==> config.mk <==
export PLATFORM = asap7
export DESIGN_NAME = pc_fetch_controller
export DESIGN_NICKNAME = d
export VERILOG_FILES = /design/src/rtl/pc_fetch_controller.sv
export SDC_FILE = /design/constraint.sdc
export NUM_CORES = 1
export LEC_CHECK = 0
export ABC_CLOCK_PERIOD_IN_PS = 970
export BUFFER_PORTS_ARGS = -buffer_cell BUFx4_ASAP7_75t_R
export CAP_MARGIN = 25
export CORE_AREA = 1 1 19.6 19.8
export CORNER = TC
export DETAILED_ROUTE_END_ITERATION = 8
export DIE_AREA = 0 0 20.6 20.8
export PLACE_DENSITY = 0.47
export REMOVE_ABC_BUFFERS = 1
export SKIP_CTS_REPAIR_TIMING = 1
export SLEW_MARGIN = 0
export SYNTH_ARGS = -nofsm -noshare
export SYNTH_HDL_FRONTEND = slang
export SYNTH_SLANG_ARGS = --single-unit
==> constraint.sdc <==
# times in ps, capacitances in fF
create_clock -name clk -period 970 [get_ports clk]
set_input_delay 97 -clock clk [delete_from_list [all_inputs] [get_ports clk]]
set_output_delay 97 -clock clk [all_outputs]
set_load 2 [all_outputs]
==> src/rtl/pc_fetch_controller.sv <==
// PC fetch controller: boot sequencing, redirect priority and
// fetch-valid tracking for the instruction fetch front end.
module pc_fetch_controller #(
    parameter logic [31:0] RESET_VECTOR = 32'h0000_0000,
    parameter logic [31:0] TRAP_VECTOR  = 32'h0000_0100,
    parameter int unsigned BOOT_CYCLES  = 2
) (
    input  logic        clk,
    input  logic        reset,
    input  logic        stall_i,
    input  logic        branch_taken_i,
    input  logic [31:0] branch_target_i,
    input  logic        jump_i,
    input  logic [31:0] jump_target_i,
    input  logic        trap_i,
    input  logic        halt_i,
    input  logic        resume_i,
    output logic [31:0] pc_o,
    output logic [31:0] pc_next_o,
    output logic        pc_we_o,
    output logic        fetch_valid_o,
    output logic        flush_o,
    output logic        misaligned_o,
    output logic [2:0]  state_o,
    output logic [31:0] fetch_count_o
);

    typedef enum logic [2:0] {
        ST_BOOT  = 3'd0,
        ST_RUN   = 3'd1,
        ST_STALL = 3'd2,
        ST_FLUSH = 3'd3,
        ST_HALT  = 3'd4
    } state_t;

    localparam logic [3:0] LP_BOOT_LAST = 4'(BOOT_CYCLES - 1);

    state_t      r_state;
    logic [31:0] r_pc;
    logic [3:0]  r_boot_cnt;
    logic        r_fv;
    logic        r_flush;
    logic        r_mis;
    logic [31:0] r_fetch_cnt;

    state_t      w_state_next;
    logic [31:0] w_pc_next;
    logic [3:0]  w_boot_next;
    logic        w_flush_next;
    logic        w_mis_next;
    logic        w_redir;
    logic [31:0] w_redir_tgt;

    assign w_redir     = jump_i | branch_taken_i;
    assign w_redir_tgt = jump_i ? jump_target_i : branch_target_i;

    // Next-state and next-PC selection; reset wins over everything
    always_comb begin
        w_state_next = r_state;
        w_pc_next    = r_pc;
        w_boot_next  = r_boot_cnt;
        w_flush_next = 1'b0;
        w_mis_next   = 1'b0;
        case (r_state)
            ST_BOOT: begin
                w_pc_next = RESET_VECTOR;
                if (r_boot_cnt == LP_BOOT_LAST) begin
                    w_state_next = ST_RUN;
                    w_boot_next  = 4'd0;
                end else begin
                    w_boot_next = r_boot_cnt + 4'd1;
                end
            end
            ST_RUN, ST_STALL: begin
                if (trap_i) begin
                    w_pc_next    = TRAP_VECTOR;
                    w_state_next = ST_FLUSH;
                    w_flush_next = 1'b1;
                end else if (w_redir) begin
                    w_state_next = ST_FLUSH;
                    w_flush_next = 1'b1;
                    if (w_redir_tgt[1:0] != 2'b00) begin
                        w_pc_next  = TRAP_VECTOR;
                        w_mis_next = 1'b1;
                    end else begin
                        w_pc_next = w_redir_tgt;
                    end
                end else if (halt_i) begin
                    w_state_next = ST_HALT;
                end else if (stall_i) begin
                    w_state_next = ST_STALL;
                end else if (r_state == ST_RUN) begin
                    w_pc_next = r_pc + 32'd4;
                end else begin
                    w_state_next = ST_RUN;
                end
            end
            ST_FLUSH: begin
                if (trap_i) begin
                    w_pc_next    = TRAP_VECTOR;
                    w_flush_next = 1'b1;
                end else begin
                    w_state_next = ST_RUN;
                end
            end
            ST_HALT: begin
                if (trap_i) begin
                    w_pc_next    = TRAP_VECTOR;
                    w_state_next = ST_FLUSH;
                    w_flush_next = 1'b1;
                end else if (resume_i) begin
                    w_state_next = ST_RUN;
                end
            end
            default: begin
                w_state_next = ST_BOOT;
                w_pc_next    = RESET_VECTOR;
                w_boot_next  = 4'd0;
            end
        endcase
        if (!reset) begin
            w_state_next = ST_BOOT;
            w_pc_next    = RESET_VECTOR;
            w_boot_next  = 4'd0;
            w_flush_next = 1'b0;
            w_mis_next   = 1'b0;
        end
    end

    // State, PC and registered status outputs
    always_ff @(posedge clk) begin
        if (!reset) begin
            r_state     <= ST_BOOT;
            r_pc        <= RESET_VECTOR;
            r_boot_cnt  <= 4'd0;
            r_fv        <= 1'b0;
            r_flush     <= 1'b0;
            r_mis       <= 1'b0;
            r_fetch_cnt <= 32'd0;
        end else begin
            r_state    <= w_state_next;
            r_pc       <= w_pc_next;
            r_boot_cnt <= w_boot_next;
            r_fv       <= (w_state_next == ST_RUN);
            r_flush    <= w_flush_next;
            r_mis      <= w_mis_next;
            if (r_fv) begin
                r_fetch_cnt <= r_fetch_cnt + 32'd1;
            end
        end
    end

    assign pc_o          = r_pc;
    assign pc_next_o     = w_pc_next;
    assign pc_we_o       = (w_pc_next != r_pc);
    assign fetch_valid_o = r_fv;
    assign flush_o       = r_flush;
    assign misaligned_o  = r_mis;
    assign state_o       = r_state;
    assign fetch_count_o = r_fetch_cnt;

endmodule

* Word level (Yosys, flattened, before mapping) *
Index checks and enable logic that the tools add are counted.

operators by class
  add/sub/neg operators = 3
  reductions and logical operators = 6
  muxes and demuxes = 28
  bitwise operators = 4
  equality and inequality tests = 7

operators by type and width
  cell                                                 number
  two-way mux 32 bit                                   9
  case mux 32 bit (2 select lines)                     1
  adder 32 x 1 -> 32 bit, second input constant        1
  adder 32 x 3 -> 32 bit, second input constant        1
  != test 32 bit                                       1
  two-way mux 3 bit                                    10
  case mux 3 bit (4 select lines)                      1
  case mux 4 bit (2 select lines)                      1
  OR reduction 4 bit                                   2
  equality test 3 x 1 -> 1 bit, second input constant  2
  equality test 3 x 2 -> 1 bit, second input constant  2
  adder 4 x 1 -> 4 bit, second input constant          1
  equality test 4 x 1 -> 1 bit, second input constant  1
  two-way mux 1 bit                                    4
  two-way mux 4 bit                                    1
  OR reduction 2 bit                                   2
  equality test 3 bit, second input constant           1
  logical NOT 3 bit                                    1
  NOT 1 bit                                            3
  case mux 1 bit (2 select lines)                      1
  nonzero test 2 bit                                   1
  bitwise OR 1 bit                                     1

word-level totals
  output and inout port bits = 103
  bits of input ports = 72
  word-level logic and storage cells = 55
  register bits after elaboration = 74

* Logic depth before layout (Yosys ltp) *
Gate-level depths: netlist of run 1.

  word-level depth = 9
  depth in mapped cells = 11
  depth with buffers taken out = 8

* Least setup slack after synthesis of run 1 *
No wires, ideal clock.

  path kind = reg-to-output
  start = reg r_pc[13], in the netlist pc_o[13]
  end = out pc_we_o
  path buffers = 1
  cell stages (with the launch flop) = 10
  arrival time = 419.4 ps
  required time = 873.0 ps
  setup slack = 453.6 ps
  cell sequence = DFFHQNx1 BUFx6f OR4x1 OR5x1 OR5x1 XNOR2x1 AO32x1 AO32x1 OR4x1 OR5x1

on the way
  cells in the longest elaborated chain, start to end = 9
  elaborated cells on any way between the ends = 10
  those cells by class = add/sub (1); eq/ne (1); mux (8)

ends and longest elaborated chain
  item                              line  source
  start, declared                   39    logic [31:0] r_pc;
  start signal, assigned            142   r_pc <= w_pc_next;
  adder 32 x 3 -> 32 bit            93    w_pc_next = r_pc + 32'd4;
  two-way mux 32 bit                92    end else if (r_state == ST_RUN) begin
  two-way mux 32 bit                90    end else if (stall_i) begin
  two-way mux 32 bit                88    end else if (halt_i) begin
  two-way mux 32 bit                79    end else if (w_redir) begin
  two-way mux 32 bit                75    if (trap_i) begin
  case mux 32 bit (2 select lines)  64    case (r_state)
  two-way mux 32 bit                121   if (!reset) begin
  != test 32 bit *                  155   assign pc_we_o = (w_pc_next != r_pc);
  end, declared                     20    output logic pc_we_o,

Mark *: on every way between the ends. The rest lies on a longest branch, timed or not.

* Worst setup path in the final report of run 1 *
  start = reg r_state[2], in the netlist state_o[2]
  end = out pc_we_o

on the way
  cells in the longest elaborated chain, start to end = 9
  elaborated cells on any way between the ends = 14
  those cells by class = eq/ne (5); mux (7); reduce/logical (2)

ends and longest elaborated chain
  item                                line    source
  start, declared                     38      state_t r_state;
  start signal, assigned              141     r_state <= w_state_next;
  equality test 3 x 1 -> 1 bit        64, 92
  two-way mux 32 bit                  92
  two-way mux 32 bit                  90
  two-way mux 32 bit                  88
  two-way mux 32 bit                  79
  two-way mux 32 bit                  75
  case mux 32 bit (2 select lines) *  64
  two-way mux 32 bit *                121
  != test 32 bit *                    155

Marked as above.

==> impl_metrics.yaml, run 1 <==
worst_setup_path:
  arrival_ps: 634
  cp-start-kind: "flop"
  r2r_slack_ps: 500
  timing.rr.start: "state_o[2]"
  reg2reg_to: "pc_o[20]"
  criticalPathCategory: "flop to output port"
  cp_max_fo: 17
  startpoint: "state_o[2]"
  crit_required_ps: 873
  endpoint: "pc_we_o"
  reg2reg_depth: 6
  worstSetupEndpointType: "output port"
placed_design:
  place.detailed.hpwl_um: 2453
  gp_congestion: 0.6147
  placed_cells: 1099
  numPortBuffers: 174
  pre_cts_slack_ps: 296.8
floorplan:
  num_rows: 69
  die_y_um: 20.80
  io_pins: 175
  initial_core_util: 0.2764
  die_w_um: 20.60
  coreArea_sq_um: 345.1
  dieArea_sq_um: 428.5
clock_network:
  cts_tree: "done"
  clock_sinks: 74
  cts_root_buf: "BUFx4"
  cts_max_level: 3
  numCtsBuffers: 9
  clkLatencyLatePin_ps: 70
  clk_path_buf_depth: 2
  clk_pin_slew_ps: 30
final_layout:
  antenna_cells: 0
  nets: 1044
  fill_cells: 1769
  area_growth_pct: 20.35
  fin_cells: 1115
  most-common-layout-cells: "BUFx4 (183), INVx1 (85), AND2x2 (75)"
  drive_gt1_frac: 0.3787
  final_common_cell: "BUFx4"
  post-route-util: 0.3326
drt:
  wl_um: 3240
  drtPass1Iterations: 6
  m3_length_um: 1476
  dr_wl_m4_um: 302
  first_iter_violations: 187
  via_per_inst: 7.909
  postRouteAntennaNets: 0
  vias: 8818
  wirelength_m2_um: 1349
  drc: 0
  wl_per_cell_um: 2.906
sta:
  layout_setup_ws_ps: 239.1
  fin_skew_ps: 6.787
  worst_slew_pin_slew_ps: 226.5
  rsz0062_at_grt: "false"
  fin_crit_sh: 0.7535
  setup_viol: 0
  period_needed_ps: 730.9
  finalHoldViolations: 0
  slew_violations: 0
  slew_headroom: 0.2922
  whs_ps: 64.83
  fmax_mhz: 1368
  tns_ps: 0
hold_path:
  min-delay-start: "pc_o[1]"
  hp-class: "flop to flop"
  whs_path_depth: 1
synth:
  synthArstFlopShare: 0
  yosysWarnings: 1
  synth-seq-cells: 74
  syn-cell-area_sq_um: 95.37
  ys_types: 37
  syn_avg_cell_area_sq_um: 0.1119
  yosys_most_used_dff: "DFFHQNx1"
  yosysSeqAreaShare: 0.2263
  syn_inst: 852
global_routing:
  grt_pass1_wl_um: 4648
  grt_most_used_layer: "M2"
  grt_pass1_vias: 7865
  m2_usage: 0.2082
  m4_usage: 0.02878
  use_m3: 0.1689
  grt_max_degree: 57
  grt_usage: 0.08830
  overflow: 0
run:
  maxCapViolations: 0
run_status:
  status: "completed"
power:
  leakage_nw: 120.3
  powerDensity_mw_per_mm2: 2514
  peakVddDrop_v: 0.001090
[worst min-delay path by stage]
stage                     endpoint  slack (ps)
after floorplan            pc_o[1]          62
after global placement     pc_o[1]          66
after detailed placement   pc_o[1]          66
after CTS                  pc_o[1]          66
after global routing       pc_o[0]          68
final                      pc_o[1]          65
[layer usage]
layer	share of wire	up-vias
M3	0.46	607
M5	0.034	0
M1	-	3326
M2	0.42	4776
M4	0.093	109
M7	0	-
M6	0	0
[per-stage QoR]
step	total power, W	instance area, sq um
4_1_cts	0.0002906	114.8
5_1_grt	0.0002976	114.8
6_report	0.0002886	114.8
3_5_place_dp	0.0002187	112.3
2_1_floorplan	0.0001812	90.10
3_3_place_gp	0.0002190	112.3
[state kept, by name (all words and copies together) (netlist names)]
signal / cells
fetch_count_o: 32
pc_o: 32
r_boot_cnt: 4
state_o: 3
fetch_valid_o: 1
flush_o: 1
misaligned_o: 1
[synthesized netlist by cell type (3+ instances only)]
cell type | instances | area (sq um)
INVx1 | 85 | 3.718
AND2x2 | 75 | 6.561
DFFHQNx1 | 74 | 21.58
AO21x1 | 65 | 5.686
BUFx2 | 65 | 4.739
AND3x1 | 53 | 4.636
NAND2x1 | 46 | 4.024
NOR2x1 | 39 | 3.412
OR3x1 | 35 | 3.062
OR4x1 | 33 | 3.368
OA21x2 | 32 | 3.266
AO32x1 | 30 | 3.499
AND4x1 | 28 | 2.858
OAI21x1 | 27 | 3.149
OR5x1 | 21 | 2.449
OR2x2 | 20 | 1.750
OA211x2 | 19 | 2.216
XNOR2x2 | 19 | 3.047
AND5x1 | 13 | 1.516
AO22x1 | 13 | 1.706
AOI21x1 | 11 | 1.283
AO221x1 | 10 | 1.458
NOR3x1 | 7 | 1.123
AOI211x1 | 6 | 1.050
NAND3x1 | 4 | 0.6415
AO31x2 | 3 | 0.6998
BUFx3 | 3 | 0.2624
OAI22x1 | 3 | 0.4374
[area by class of cell]
cell class                 instances  area, sq um  area share
sequential                        74        21.58      0.1880
tap                              138        4.024     0.03506
clock buffer                      10        1.356     0.01181
inverter                          85        3.718     0.03239
clock inverter                     6        1.079    0.009400
timing repair buffer             179        18.20      0.1585
multi-input combinational        623        64.82      0.5648
[power by group]
group / internal [W] / switching (W)
combinational: 0.0000515 / 0.0000576
clock: 0.0000313 / 0.0000427
sequential: 0.0000982 / 0.00000716
total: 0.000181 / 0.000107
[critical path: stages, from the launching register on]
cell      delay [ps]
DFFHQNx1         107
INVx1             71
OR4x1            107
OR3x1             49
AO32x1            31
AO32x1            30
OR5x1             45
OR4x1             45
OR5x1             44
BUFx4             31
[logic make-up (layout without fill, tap and decap cells)]
logic type / count (synthesis) / in the layout / synth area share
compound gates: 226 / 226 / 0.2694
flops: 74 / 74 / 0.2263
xor+xnor: 23 / 23 / 0.03898
buf+inv: 155 / 280 / 0.09418
simple gates: 374 / 374 / 0.3712
No activity file was read; power rests on OpenSTA's default activity.
==> run 2: changes to the inputs <==
- ABC_CLOCK_PERIOD_IN_PS: 970 -> 680
- clock period: 970 -> 680 ps (I/O delays scaled with it)
==> run 2 against run 1 <==
- global-route usage is 0.11 points higher
- register-to-register slack worse by 280 ps
- total power rose by 42%
- hold slack lost 21 ps
- clock-buffer cell count rose by 1
- largest power group unchanged
==> impl_metrics.yaml, run 2 (synthesized netlist as in run 1, its figures left out) <==
worst_setup_path:
  arrival_ps: 575
  criticalPathCategory: "flop to output port"
  cp_max_fo: 9
  worstSetupEndpointType: "output port"
  cp-start-kind: "flop"
  reg2reg_depth: 8
  crit_required_ps: 612
final_layout:
  drive_gt1_frac: 0.3856
  most-common-layout-cells: "BUFx4 (183), INVx1 (85), AND2x2 (75)"
  final_common_cell: "BUFx4"
  fin_cells: 1126
  nets: 1055
  antenna_cells: 0
  area_growth_pct: 21.16
sta:
  rsz0062_at_grt: "false"
  setup_viol: 0
  layout_setup_ws_ps: 36.75
  finalHoldViolations: 0
  tns_ps: 0
  period_needed_ps: 643.2
  fmax_mhz: 1555
  whs_ps: 43.43
  slew_headroom: 0.4581
  slew_violations: 0
  fin_crit_sh: 0.9460
  fin_skew_ps: 4.931
  worst_slew_pin_slew_ps: 173.4
clock_network:
  numCtsBuffers: 9
  clk_pin_slew_ps: 28
  clk_path_buf_depth: 2
  cts_root_buf: "BUFx4"
  clock_sinks: 74
  cts_max_level: 3
  cts_tree: "done"
  clkLatencyLatePin_ps: 68
power:
  leakage_nw: 122.2
  pwr-share-seq: 0.366
  powerDensity_mw_per_mm2: 3553
  netSwitchingPower_w: 0.0001497
  p_comb_frac: 0.384
  swShare: 0.3647
  internal-power_w: 0.0002607
  peakVddDrop_v: 0.001231
  pwr-share-clk: 0.250
  finalPower_w: 0.0004105
placed_design:
  place.detailed.hpwl_um: 2511
  pre_cts_slack_ps: 107.9
  gp_congestion: 0.6249
  placed_cells: 1110
  numPortBuffers: 174
drt:
  drc: 0
  wl_per_cell_um: 2.898
  postRouteAntennaNets: 0
  via_per_inst: 8.048
  vias: 9062
  drtPass1Iterations: 4
  dr_wl_m4_um: 289
  wirelength_m2_um: 1364
  m3_length_um: 1484
  wl_um: 3263
  first_iter_violations: 165
floorplan:
  die_y_um: 20.80
  coreArea_sq_um: 345.1
  num_rows: 69
  dieArea_sq_um: 428.5
  initial_core_util: 0.2764
  die_w_um: 20.60
  io_pins: 175
run:
  maxCapViolations: 0
global_routing:
  grt_usage: 0.08944
  overflow: 0
  grt_pass1_wl_um: 4716
  grt_pass1_vias: 7973
  grt_max_degree: 46
run_status:
  status: "completed"
hold_path:
  hp-class: "input port to flop"
  whs_path_depth: 3
==> run 2: cell types whose count changed in the layout (fill, tap and decap cells not counted) <==
cell and delta:
BUFx3 +10, BUFx4f +1, BUFx6f +1, CKINVDCx6p67 -1, INVx5 +1, INVx6 -1
==> run 2: final timing paths <==
path / from / to / slack [ps]
worst max-delay path: pc_o[6] / pc_we_o / 37
worst min-delay path: trap_i / fetch_valid_o / 43
worst max register to register: fetch_count_o[2] / fetch_count_o[31] / 221
worst min register to register: pc_o[1] / pc_o[1] / 66
==> run 2: power by group through the flow <==
stage	clock network [W]	registers, W	logic, W
2_1_floorplan	0	0.000154	0.000104
3_3_place_gp	0	0.000156	0.000158
3_5_place_dp	0	0.000156	0.000158
4_1_cts	0.000104	0.000150	0.000158
5_1_grt	0.000108	0.000151	0.000164
6_report	0.000103	0.000150	0.000158
==> run 2: cell type report <==
| class | count | area (sq um) |
|---|---|---|
| clock buffers | 11 | 1.473 |
| clock inverters | 5 | 0.7144 |
| fillers | 1740 | 229.5 |
| inverters | 85 | 3.718 |
| multi-input cells | 623 | 64.82 |
| flip-flops and latches | 74 | 21.58 |
| well taps | 138 | 4.024 |
| repair buffers | 190 | 19.22 |
==> run 2: critical path, cell delays in order (launching register included) <==
cell	delay [ps]
DFFHQNx1	88
OR5x1	84
NOR2x1	51
AND5x1	56
XNOR2x2	37
AO32x1	35
AO32x1	34
OR4x1	38
OR5x1	50
BUFx4	31
==> run 2: per-stage QoR <==
stage,instance area [sq um],utilization
after CTS,115.5,0.3349
final,115.5,0.3349
after detailed placement,113.4,0.3285
after floorplan,90.10,-
after global placement,113.4,0.3285
after global routing,115.5,0.3349
==> run 2: per-layer routing <==
metal / GRT usage / vias to the layer above / part of all wire
M1: - / 3349 / -
M7: 0 / - / 0
M3: 0.1700 / 642 / 0.45
M4: 0.02733 / 117 / 0.089
M5: 0.02669 / 0 / 0.038
M2: 0.2119 / 4954 / 0.42
M6: 0 / 0 / 0
==> run 3: changes to the inputs <==
- ABC_AREA: default -> 1
- BUFFER_PORTS_ARGS: -buffer_cell BUFx4_ASAP7_75t_R -> default
- CORE_AREA: 1 1 19.6 19.8 -> 0.5 0.5 19.3 19.5
- DIE_AREA: 0 0 20.6 20.8 -> 0 0 19.8 20
- DONT_BUFFER_PORTS: default -> 1
- PLACE_DENSITY: 0.47 -> 0.42
==> run 3 against run 2 <==
- highest routed layer unchanged
- sequential power hardly changed
- global-route usage is 1.1 points lower
- combinational power shrank 26%
==> impl_metrics.yaml, run 3 <==
synth:
  ys_types: 39
  synthArstFlopShare: 0
  synth.top_cells.by_area: "DFFHQNx1 (22%), NOR2x1 (8.2%), AOI21x1 (8.2%)"
  yosysMostFrequentCell: "INVx1"
  synthTopCellsByCount: "INVx1 (142), NOR2x1 (91), NAND2x1 (82)"
  yosysSeqAreaShare: 0.2227
  synth_top_area_share: 0.2227
  yosys_most_used_dff: "DFFHQNx1"
  syn-cell-area_sq_um: 96.90
  yosysWarnings: 1
  syn_avg_cell_area_sq_um: 0.1122
  syn_inst: 864
  yosys.area.top_type: "DFFHQNx1"
  synth-seq-cells: 74
final_layout:
  most-common-layout-cells: "INVx1 (142), NOR2x1 (91), NAND2x1 (82)"
  drive_gt1_frac: 0.1653
  final_common_cell: "INVx1"
  fin_cells: 981
  nets: 908
  antenna_cells: 0
  area_growth_pct: 3.159
  fill_cells: 1743
sta:
  tns_ps: 0
  rsz0062_at_grt: "false"
  worst_slew_pin_slew_ps: 194.7
  slew_violations: 0
  whs_ps: 8.773
  setup_viol: 0
  period_needed_ps: 580.9
  finalHoldViolations: 0
  fmax_mhz: 1721
  slew_headroom: 0.3914
  fin_crit_sh: 0.8543
  fin_skew_ps: 5.734
worst_setup_path:
  cpMaxStageDelayCell: "DFFHQNx1"
  worstPathCellList: "NAND2x1, NOR2x1, NOR2x2, NOR2x2, INVx3, OR3x1, OAI21x1, XOR2x1, AOI21x1, NAND2x1, NOR3x1, NAND3x2"
  reg2reg_to: "fetch_count_o[27]"
  cp_slowest_stage_delay_ps: 88
  r2r_slack_ps: 304
  reg2reg_depth: 9
  crit_required_ps: 612
  cp-start-kind: "flop"
  timing.rr.start: "fetch_count_o[0]"
  worstSetupEndpointType: "output port"
  criticalPathCategory: "flop to output port"
  arrival_ps: 513
  cp_max_fo: 19
  endpoint: "pc_we_o"
  startpoint: "state_o[1]"
clock_network:
  clkLatencyLatePin_ps: 68
  clk_path_buf_depth: 2
  clk_pin_slew_ps: 31
  clock_sinks: 74
  cts_max_level: 3
  cts_root_buf: "BUFx4"
  cts_tree: "done"
  numCtsBuffers: 9
power:
  peakVddDrop_v: 0.001456
  leakage_nw: 82.73
  powerDensity_mw_per_mm2: 3734
floorplan:
  coreArea_sq_um: 354.1
  dieArea_sq_um: 396.0
  io_pins: 175
  initial_core_util: 0.2736
  die_y_um: 20
  die_w_um: 19.80
  num_rows: 70
drt:
  via_per_inst: 6.916
  wl_per_cell_um: 2.617
  wl_um: 2567
  postRouteAntennaNets: 0
  wirelength_m2_um: 1077
  m3_length_um: 1202
  top_layer_used: "M5"
  dr_wl_m4_um: 203
  drtPass1Iterations: 4
  drc: 0
  vias: 6785
  first_iter_violations: 71
global_routing:
  grt_pass1_vias: 6583
  grt_pass1_wl_um: 3771
  grt_usage: 0.07872
  grt_max_degree: 55
  overflow: 0
placed_design:
  gp_congestion: 0.5598
  place.detailed.hpwl_um: 1981
  numPortBuffers: 0
  placed_cells: 964
hold_path:
  hp-class: "input port to flop"
  min-delay-start: "reset"
run_status:
  status: "completed"
run:
  maxCapViolations: 0
## run 3: worst max-delay path: cells and delay by family, from the launching register on
kind,cells,cell delay [ps]
xor gates and xnor gates,1,33
DFF,1,88
and+or+nand+nor,8,245
buffers and inverters,1,35
AOI/OAI and AO/OA,2,35
## run 3: area by class of cell
cell class	instances	area, sq um	share of cell area
sequential	74	21.58	0.2159
inverter	153	6.911	0.06914
clock inverter	6	0.8894	0.008897
timing repair buffer	4	0.3353	0.003355
clock buffer	10	1.356	0.01356
multi-input combinational	594	64.81	0.6483
tap	140	4.082	0.04084
## run 3: where the power goes
group / leakage, nW / internal (W) / total (W) / switching, W
Combinational: 63.8 / 0.0000402 / 0.000117 / 0.0000765
Sequential: 16.2 / 0.000141 / 0.000152 / 0.0000107
Clock: 2.66 / 0.0000447 / 0.000104 / 0.0000597
## run 3: metrics by stage
step | cell area [sq um] | util | total power [W] | setup WS, ps
after global placement | 97.64 | 0.2757 | 0.0002758 | 173.0
after floorplan | 93.30 | - | 0.0002567 | 144.0
after CTS | 99.89 | 0.2821 | 0.0003776 | 93.15
after detailed placement | 97.64 | 0.2757 | 0.0002758 | 173.9
final | 99.96 | 0.2823 | 0.0003732 | 99.07
after global routing | 99.96 | 0.2823 | 0.0003878 | 73.56
## run 3: cells by family (layout without fill, tap and decap cells)
family / after synthesis / in the layout / share of synthesized area
simple gates: 350 / 350 / 0.3635
compound gates: 220 / 220 / 0.2642
buf+inv: 196 / 173 / 0.1085
flops: 74 / 74 / 0.2227
xor+xnor: 24 / 24 / 0.04108
## run 3: worst min path at each step
stage	depth (start not counted)	endpoint	slack [ps]
after floorplan	1	fetch_count_o[21]	54
after global placement	1	fetch_count_o[21]	57
after detailed placement	1	fetch_count_o[21]	57
after CTS	1	fetch_count_o[13]	-5
after global routing	1	fetch_count_o[2]	3
final	1	fetch_count_o[1]	9
## run 3: routing by layer
metal / track usage / vias up
M7: 0 / -
M2: 0.1824 / 3655
M6: 0 / 0
M4: 0.03045 / 109
M3: 0.1525 / 309
M1: - / 2712
M5: 0.01905 / 0
